### src/rtl/rv32imc_types.sv
// Shared types for the rv32imc memory subsystem: memory request record and arbiter FSM states.
package rv32imc_types;

    localparam int unsigned MEM_ADDR_W = 32;
    localparam int unsigned MEM_DATA_W = 32;
    localparam int unsigned MEM_MASK_W = MEM_DATA_W / 8;

    typedef enum logic [1:0] {
        IDLE,
        BUSY_I,
        BUSY_D
    } mem_arb_state_t;

    typedef struct packed {
        logic [MEM_ADDR_W-1:0] addr;
        logic [MEM_MASK_W-1:0] rmask;
        logic [MEM_MASK_W-1:0] wmask;
        logic [MEM_DATA_W-1:0] wdata;
    } mem_req_t;

    localparam logic GRANT_I = 1'b0;
    localparam logic GRANT_D = 1'b1;

    function automatic logic req_active(input mem_req_t r);
        return |{r.rmask, r.wmask};
    endfunction

endpackage

### src/rtl/mem_req_slot.sv
// One pending-request slot: captures a request pulse, offers it (or a same-cycle bypass) for
// issue, and flags requests that arrive while the side already has one in flight.
module mem_req_slot
    import rv32imc_types::*;
(
    input  logic     clk,
    input  logic     rst,
    input  mem_req_t req,
    input  logic     busy,
    input  logic     issue,
    output logic     eligible,
    output mem_req_t entry,
    output logic     drop
);

    logic     valid_q, valid_d;
    mem_req_t req_q, req_d;
    logic     req_valid;
    logic     accept;

    always_comb begin
        req_valid = req_active(req);
        // busy means outstanding and not completing this cycle
        drop      = req_valid && (valid_q || busy);
        accept    = req_valid && !drop;
        eligible  = valid_q || accept;
        entry     = valid_q ? req_q : req;

        valid_d = valid_q;
        req_d   = req_q;
        if (issue) begin
            valid_d = 1'b0;
        end else if (accept) begin
            valid_d = 1'b1;
            req_d   = req;
        end
    end

    always_ff @(posedge clk) begin
        if (rst) begin
            valid_q <= 1'b0;
            req_q   <= '0;
        end else begin
            valid_q <= valid_d;
            req_q   <= req_d;
        end
    end

endmodule

### src/rtl/mem_arbiter.sv
// Arbitrates imem and dmem requests onto one single-outstanding memory port.
// Define MEM_ARB_RR_EN for round-robin ties; otherwise dmem has fixed priority.
module mem_arbiter
    import rv32imc_types::*;
#(
    parameter int unsigned ADDR_W = 32,
    parameter int unsigned DATA_W = 32
) (
    input  logic                clk,
    input  logic                rst,
    input  logic [ADDR_W-1:0]   imem_addr,
    input  logic [DATA_W/8-1:0] imem_rmask,
    output logic [DATA_W-1:0]   imem_rdata,
    output logic                imem_resp,
    input  logic [ADDR_W-1:0]   dmem_addr,
    input  logic [DATA_W/8-1:0] dmem_rmask,
    input  logic [DATA_W/8-1:0] dmem_wmask,
    input  logic [DATA_W-1:0]   dmem_wdata,
    output logic [DATA_W-1:0]   dmem_rdata,
    output logic                dmem_resp,
    output logic [ADDR_W-1:0]   mem_addr,
    output logic [DATA_W/8-1:0] mem_rmask,
    output logic [DATA_W/8-1:0] mem_wmask,
    output logic [DATA_W-1:0]   mem_wdata,
    input  logic [DATA_W-1:0]   mem_rdata,
    input  logic                mem_resp,
    output logic                proto_err
);

    // ADDR_W/DATA_W must match the widths fixed in rv32imc_types
    mem_arb_state_t state_q, state_d;
    mem_req_t       imem_req, dmem_req, entry_i, entry_d, sel;
    logic           elig_i, elig_d, drop_i, drop_d;
    logic           busy_i, busy_d;
    logic           issue_i, issue_d;
    logic           prefer_d, grant_d;
    logic           proto_err_q;

    assign imem_req = '{addr: imem_addr, rmask: imem_rmask, wmask: '0, wdata: '0};
    assign dmem_req = '{addr: dmem_addr, rmask: dmem_rmask, wmask: dmem_wmask, wdata: dmem_wdata};

    assign busy_i = (state_q == BUSY_I) && !mem_resp;
    assign busy_d = (state_q == BUSY_D) && !mem_resp;

    mem_req_slot u_slot_i (
        .clk      (clk),
        .rst      (rst),
        .req      (imem_req),
        .busy     (busy_i),
        .issue    (issue_i),
        .eligible (elig_i),
        .entry    (entry_i),
        .drop     (drop_i)
    );

    mem_req_slot u_slot_d (
        .clk      (clk),
        .rst      (rst),
        .req      (dmem_req),
        .busy     (busy_d),
        .issue    (issue_d),
        .eligible (elig_d),
        .entry    (entry_d),
        .drop     (drop_d)
    );

`ifdef MEM_ARB_RR_EN
    logic last_grant_q, last_grant_d;

    assign prefer_d = (last_grant_q == GRANT_I);

    always_comb begin
        last_grant_d = last_grant_q;
        if (issue_d) begin
            last_grant_d = GRANT_D;
        end else if (issue_i) begin
            last_grant_d = GRANT_I;
        end
    end

    always_ff @(posedge clk) begin
        if (rst) begin
            last_grant_q <= GRANT_I;
        end else begin
            last_grant_q <= last_grant_d;
        end
    end
`else
    assign prefer_d = 1'b1;
`endif

    assign grant_d = elig_d && (prefer_d || !elig_i);
    assign sel     = grant_d ? entry_d : entry_i;

    always_comb begin
        state_d   = state_q;
        issue_i   = 1'b0;
        issue_d   = 1'b0;
        imem_resp = 1'b0;
        dmem_resp = 1'b0;
        mem_addr  = sel.addr;
        mem_wdata = sel.wdata;
        mem_rmask = '0;
        mem_wmask = '0;
        unique case (state_q)
            IDLE: begin
                if (!rst && (elig_i || elig_d)) begin
                    mem_rmask = sel.rmask;
                    mem_wmask = sel.wmask;
                    issue_d   = grant_d;
                    issue_i   = !grant_d;
                    state_d   = grant_d ? BUSY_D : BUSY_I;
                end
            end
            BUSY_I: begin
                if (!rst && mem_resp) begin
                    imem_resp = 1'b1;
                    state_d   = IDLE;
                end
            end
            BUSY_D: begin
                if (!rst && mem_resp) begin
                    dmem_resp = 1'b1;
                    state_d   = IDLE;
                end
            end
            default: state_d = IDLE;
        endcase
    end

    assign imem_rdata = mem_rdata;
    assign dmem_rdata = mem_rdata;
    assign proto_err  = proto_err_q;

    always_ff @(posedge clk) begin
        if (rst) begin
            state_q     <= IDLE;
            proto_err_q <= 1'b0;
        end else begin
            state_q     <= state_d;
            proto_err_q <= proto_err_q | drop_i | drop_d;
        end
    end

endmodule
### config.mk
export PLATFORM = asap7
export DESIGN_NAME = mem_arbiter
export DESIGN_NICKNAME = d
export VERILOG_FILES = /design/src/rtl/rv32imc_types.sv /design/src/rtl/mem_req_slot.sv /design/src/rtl/mem_arbiter.sv
export SDC_FILE = /design/constraint.sdc
export NUM_CORES = 1
export LEC_CHECK = 0
export BUFFER_PORTS_ARGS = -buffer_cell BUFx2_ASAP7_75t_R
export CAP_MARGIN = 5
export CELL_PAD_IN_SITES_DETAIL_PLACEMENT = 0
export CELL_PAD_IN_SITES_GLOBAL_PLACEMENT = 1
export CORE_MARGIN = 1
export CORE_UTILIZATION = 41
export CORNER = TC
export CTS_CLUSTER_DIAMETER = 8
export DETAILED_ROUTE_END_ITERATION = 8
export PLACE_DENSITY_LB_ADDON = 0.1
export SKIP_CTS_REPAIR_TIMING = 1
export SLEW_MARGIN = 20
export SYNTH_ARGS = -nofsm -noshare
export SYNTH_HDL_FRONTEND = slang
export SYNTH_SLANG_ARGS = --single-unit
### constraint.sdc
# times in ps, capacitances in fF
create_clock -name clk -period 1040 [get_ports clk]
set_clock_uncertainty 10 [all_clocks]
set_input_delay 208 -clock clk [delete_from_list [all_inputs] [get_ports clk]]
set_output_delay 208 -clock clk [all_outputs]
set_load 1 [all_outputs]
==> results.tsv, run 1 <==
stage	metric	value	unit
timing	fmax	1235	MHz
worst_hold_path	min_path_cells	2	
setup_path	slowest_stage	NOR2x1	
final_layout	n_antenna_cell	0	
drt	drt_iter0_drc	187	
synth	syn_nets	899	
synth	synth_fa_ha_area_share	0	%
clock_tree	cts_tree	built	
setup_path	worst-setup-path-type	in2out	
final_layout	nets	977	
drt	routed-wl-m3	917	microns
drt	drc_errors	0	
global_route	grt_usage	8.630	%
floorplan	rows	55	
timing	rsz0062_at_grt	false	
global_route	grt_pass1_vias	6655	
setup_path	critPathCaptureType	primary output	
run_status	status	complete, no violations	
global_route	grt_max_degree	92	
place	gp_congestion	0.5258	
place	dpl.hpwl	1442	microns
final_layout	n_fill_cell	1143	
power	power_frac_comb	33.3	%
floorplan	die_x	17.13	microns
global_route	grt.overflow.total	0	
timing	final-max-slew-violation-count	0	
synth	synth_cell_types	25	
floorplan	initial_core_util	41.93	%
floorplan	dieArea	293.3	sq um
clock_tree	clockBufferDepth	2	
synth	synthSimpleGateAreaFrac	19.52	%
synth	synth_seq_cells	113	
place	port_buffers	185	
power	power_switching	0.0001626	W
power	ir_drop	1513	uV
global_route	grt_pass1_wl	3367	microns
drt	avgRoutedWirePerCell	2.220	microns
timing	worstMarginPinSlew	265.5	ps
setup_path	start_kind	primary input	
clock_tree	path_clk_slew	13	ps
setup_path	worst-path-stages	7	
synth	synth_comb_area_leader	compound AO/OA/AOI/OAI gates	
timing	period_share	77.85	%
drt	wl_m4	221	microns
timing	hold_viol	0	
drt	drtPass1Iterations	4	
setup_path	crit_family	simple AND/OR/NAND/NOR gates	
timing	min_period	809.6	ps
clock_tree	insertion_delay	82	ps
final_layout	drive_gt1_share	49.05	%
power	pwr-share-seq	34.0	%
setup_path	reg2regPathDepth	5	
synth	synth_compound_area_share	31.86	%
power	power_density	5128	nW/um^2
power	switching_share	29.77	%
drt	ant_nets	0	
setup_path	crit_chain	BUFx2 -> OR4x1 -> OA221x2 -> NOR2x1 -> AOI211x1 -> OA21x2 -> BUFx2	
setup_path	cpPeakStageDelay	117	ps
synth	yosysSeqAreaShare	35.13	%
flow_run	drv_cap	0	
final_layout	final_cell_mix	BUFx2, NAND2x1, OA211x2	
timing	finalSetupTns	0	ps
place	dp_slack	231.5	ps
worst_hold_path	min_path_type	reg2reg	
synth	yosys_warnings	1	
drt	m2Wirelength	872	microns
drt	vias	7118	
timing	setup_viol	0	
power	p_int	0.0003836	W
synth	synth_xor_xnor_area_share	0	%
setup_path	critPathMaxFanout	36	
timing	slew_headroom	17.04	%
drt	viasPerCell	7.446	
floorplan	dieHeight	17.13	microns
synth	synth_area	93.81	sq um
floorplan	io_pins	282	
setup_path	cp_num_buf_inv	2	
drt	wl	2122	microns
setup_path	critPathArrivalTime	592	ps
clock_tree	numCtsBuffers	17	
power	leakage	87.82	nW
timing	setup_slack	230.4	ps
floorplan	core_area	223.7	sq um
synth	syn_avg_cell_area	0.1241	sq um
power	clockPowerShare	32.7	%
clock_tree	cts_root_buf	BUFx4	
final_layout	final_common_cell	BUFx2	
clock_tree	cts_htree_levels	4	
setup_path	cpMostUsedCell	BUFx2	
clock_tree	cts_sinks	113	
final_layout	syn_to_final_growth	13.55	%
synth	synth_cells	756	
setup_path	cp.required	822	ps
-- registers in the layout, summed over array words and instances, names as in the netlist --
| signal | flops |
|---|---|
| u_slot_i.valid_q | 1 |
| proto_err | 1 |
| u_slot_i.req_q | 36 |
| state_q | 2 |
| u_slot_d.valid_q | 1 |
| u_slot_d.req_q | 72 |
-- kinds of logic (layout without fill, tap and decap cells) --
| logic type | after synthesis | count (layout) |
|---|---|---|
| AND/OR/NAND/NOR | 208 | 208 |
| flip-flops | 113 | 113 |
| AO/OA/AOI/OAI | 264 | 264 |
| buffers and inverters | 171 | 261 |
-- final timing paths --
check                                      start            endpoint  slack [ps]
worst min-delay path                   proto_err           proto_err          62
worst max-delay path               dmem_wmask[3]        mem_rmask[0]         230
worst min register to register         proto_err           proto_err          62
worst max register to register  u_slot_d.valid_q  u_slot_d.req_q[63]         599
-- worst register-to-register path, stage delays in order, from the launching register on --
cell and delay (ps):
DFFHQNx1 109, OA221x2 83, OAI21x1 34, BUFx6f 41
NAND2x1 118, OA211x2 33
-- Yosys cell counts, drive strengths merged --
| master | count | area (sq um) |
|---|---|---|
| NAND2 | 175 | 15.31 |
| OA211 | 144 | 16.80 |
| BUF | 132 | 10.94 |
| DFFHQN | 113 | 32.95 |
| AO21 | 39 | 3.412 |
| INV | 39 | 1.720 |
| OA21 | 38 | 3.878 |
| AO22 | 32 | 4.199 |
| NOR2 | 17 | 1.487 |
| AND4 | 6 | 0.6124 |
| AO32 | 5 | 0.5832 |
| AND3 | 3 | 0.2624 |
| OR2 | 3 | 0.2624 |
| OAI21 | 2 | 0.2333 |
| OR4 | 2 | 0.2041 |
| AND2 | 1 | 0.08748 |
| AO221 | 1 | 0.1458 |
| AO31 | 1 | 0.2333 |
| AOI211 | 1 | 0.1750 |
| OA221 | 1 | 0.2333 |
| OR3 | 1 | 0.08748 |
-- power by group through the flow --
stage / Clock (W) / Combinational (W) / Sequential [W]
6_report: 0.000178 / 0.000182 / 0.000186
3_5_place_dp: 0 / 0.000181 / 0.000189
2_1_floorplan: 0 / 0.000157 / 0.000186
5_1_grt: 0.000185 / 0.000193 / 0.000187
3_3_place_gp: 0 / 0.000181 / 0.000189
4_1_cts: 0.000181 / 0.000183 / 0.000186
-- per-stage QoR --
step	cell area [sq um]	utilization, %	hold slack, ps	total power (W)	instances
global placement	100.2	44.80	61.29	0.0003697	925
CTS	106.5	47.61	62.06	0.0005493	956
floorplan	93.81	-	58.95	0.0003429	756
global route	106.5	47.61	63.76	0.0005650	956
finish	106.5	47.61	62.49	0.0005463	956
detailed placement	100.2	44.80	61.56	0.0003709	925
-- layer usage --
layer	up-vias	part of all wire (%)	GRT usage (%)
M3	473	43	15.23
M7	-	0	0
M2	3720	41	20.32
M5	23	4.9	3.188
M1	2739	-	-
M4	163	10	3.778
M6	0	0.19	0.2112
-- cell type report --
class	count	area [sq um]	share of cell area, %
Clock inverter	2	0.1750	0.1642
Sequential cell	113	32.95	30.93
Tap cell	110	3.208	3.011
Inverter	39	1.779	1.670
Timing Repair Buffer	191	14.07	13.21
Multi-Input combinational cell	472	48.22	45.26
Clock buffer	29	6.124	5.749
Power figures use the tool's default switching activity.
==> run 2: changes to the inputs <==
--- a/config.mk
+++ b/config.mk
@@ -10,7 +10,7 @@
 export CELL_PAD_IN_SITES_DETAIL_PLACEMENT = 0
 export CELL_PAD_IN_SITES_GLOBAL_PLACEMENT = 1
 export CORE_MARGIN = 1
-export CORE_UTILIZATION = 41
+export CORE_UTILIZATION = 35
 export CORNER = TC
 export CTS_CLUSTER_DIAMETER = 8
 export DETAILED_ROUTE_END_ITERATION = 8
==> constraint.sdc (replaced) <==
# times in ps, capacitances in fF
create_clock -name clk -period 740 [get_ports clk]
set_clock_uncertainty 10 [all_clocks]
set_input_delay 148 -clock clk [delete_from_list [all_inputs] [get_ports clk]]
set_output_delay 148 -clock clk [all_outputs]
set_load 1 [all_outputs]
==> results.tsv, run 2 (synthesis gave the netlist of run 1 again) <==
stage	metric	value	unit	change
drt	avgRoutedWirePerCell	2.344	microns	+5.6%
clock_tree	numCtsBuffers	17		unchanged
final_layout	syn_to_final_growth	14.90	%	
final_layout	reg_top3	u_slot_d.req_q: 72 flops, u_slot_i.req_q: 36 flops, state_q: 2 flops		
clock_tree	clockBufferDepth	2		unchanged
clock_tree	cts_sinks	113		unchanged
final_layout	n_fill_cell	1356		+19%
global_route	grt.overflow.total	0		unchanged
clock_tree	cts_tree	built		
final_layout	multiInputGateArea	48.22	sq um	unchanged
timing	worstMarginPinSlew	206.0	ps	-59.50 ps
global_route	grt_pass1_wl	3503	microns	+4.0%
clock_tree	insertion_delay	81	ps	about the same
setup_path	crit_chain	BUFx2 -> OR4x1 -> OA221x2 -> NOR2x1 -> AOI211x1 -> OA21x2 -> BUFx2		
setup_path	crit_family	compound AO/OA/AOI/OAI gates		
place	port_buffers	185		unchanged
power	ir_drop	2761	uV	+82%
setup_path	critPathMaxFanout	36		unchanged
power	power_density	7426	nW/um^2	+45%
clock_tree	cts_root_buf	BUFx4		
timing	finalSetupTns	0	ps	unchanged
power	switching_share	29.60	%	-0.17 points
clock_tree	cts_htree_levels	4		unchanged
final_layout	final_common_cell	BUFx2		
drt	drc_errors	0		unchanged
final_layout	top_register	u_slot_d.req_q		
timing	period_share	93.18	%	
power	power_switching	0.0002369	W	+46%
timing	fmax	1450	MHz	
timing	hold_slack	60.95	ps	-1.546 ps
drt	drt_iter0_drc	131		-30%
setup_path	cpMostUsedCell	BUFx2		
power	pwr-share-seq	32.6	%	-1.4 points
final_layout	largest_reg_flops	72		unchanged
global_route	grt_pass1_vias	6761		+1.6%
timing	hold_viol	0		unchanged
setup_path	critPathArrivalTime	532	ps	-60 ps
timing	final-max-slew-violation-count	0		unchanged
place	gp_congestion	0.5305		+0.89%
setup_path	cp.required	582	ps	-240 ps
final_layout	n_antenna_cell	0		unchanged
drt	ant_nets	0		unchanged
floorplan	io_pins	282		unchanged
power	leakage	89.57	nW	+2.0%
setup_path	worst-setup-path-type	in2out		
drt	wl	2267	microns	+6.8%
drt	drtPass1Iterations	4		unchanged
drt	wl_m4	212	microns	-4.1%
drt	routed-wl-m3	1010	microns	+10%
flow_run	drv_cap	0		unchanged
drt	vias	7062		-0.79%
drt	viasPerCell	7.303		-1.9%
clock_tree	path_clk_slew	15	ps	about the same
timing	setup_viol	0		unchanged
drt	m2Wirelength	901	microns	+3.3%
floorplan	rows	60		+9.1%
worst_hold_path	min_path_type	reg2reg		
timing	slew_headroom	35.63	%	+19 points
floorplan	dieArea	337.5	sq um	+15%
place	dpl.hpwl	1566	microns	+8.6%
timing	rsz0062_at_grt	false		
power	power_frac_comb	32.1	%	-1.2 points
final_layout	nets	977		unchanged
floorplan	dieHeight	18.37	microns	+7.3%
global_route	grt_max_degree	82		-11%
global_route	grt_usage	7.965	%	-0.66 points
floorplan	core_area	264.2	sq um	+18%
power	clockPowerShare	35.3	%	+2.6 points
floorplan	initial_core_util	35.51	%	-6.4 points
power	p_int	0.0005635	W	+47%
final_layout	final_cell_mix	BUFx2, NAND2x1, OA211x2		
run_status	status	complete, no violations		
timing	min_period	689.5	ps	
setup_path	start_kind	primary input		
final_layout	drive_gt1_share	49.11	%	+0.060 points
setup_path	cpPeakStageDelay	115	ps	-2 ps
setup_path	slowest_stage	NOR2x1		
floorplan	die_x	18.37	microns	+7.3%
setup_path	cp_num_buf_inv	2		unchanged
setup_path	critPathCaptureType	primary output		
final_layout	regArea	32.95	sq um	unchanged
-- run 2: cell types whose count changed in the layout (fill, tap and decap cells not counted), sizes merged --
cell	delta
INV	+2
BUF	-1
-- run 2: final timing paths --
check,start,endpoint,slack (ps),depth (start not counted)
max reg2reg,u_slot_d.valid_q,u_slot_d.req_q[24],238,5
min,proto_err,proto_err,61,2
max,dmem_wmask[0],mem_rmask[2],50,7
min reg2reg,proto_err,proto_err,61,2
-- run 2: power by group through the flow --
stage                     Combinational, W  Clock, W  Sequential (W)
after floorplan                   0.000221         0        0.000261
after global placement            0.000257         0        0.000266
after detailed placement          0.000258         0        0.000266
after CTS                         0.000259  0.000286        0.000261
after global routing              0.000272  0.000292        0.000263
final                             0.000257  0.000283        0.000261
-- run 2: final cells by class --
type | instances | share of cell area, %
sequential | 113 | 30.57
inverter | 39 | 1.650
multi-input combinational | 472 | 44.73
tap | 120 | 3.246
clock buffer | 28 | 6.303
timing repair buffer | 191 | 13.16
clock inverter | 4 | 0.3382
-- run 2: per-layer routing --
layer	vias up	global-route usage, %	share of wire, %
M1	2740	-	-
M2	3726	17.51	40
M3	397	14.95	45
M4	165	3.228	9.4
M5	34	3.346	5.9
M6	0	0.3642	0.31
M7	-	0	0
-- run 2: through the flow --
step,utilization [%],cells,setup WS [ps],total power [W],area [sq um]
final,40.80,967,50.49,0.0008005,107.8
after global placement,38.09,935,49.45,0.0005226,100.6
after CTS,40.80,967,40.11,0.0008059,107.8
after floorplan,-,756,226.5,0.0004819,93.81
after global routing,40.80,967,18.40,0.0008271,107.8
after detailed placement,38.09,935,40.94,0.0005239,100.6
-- run 2: tightest hold or removal path, delay by kind of cell, from the launching register on --
kind / cells / cell delay, ps
flops: 1 / 51
simple gates: 1 / 8
compound gates: 1 / 25
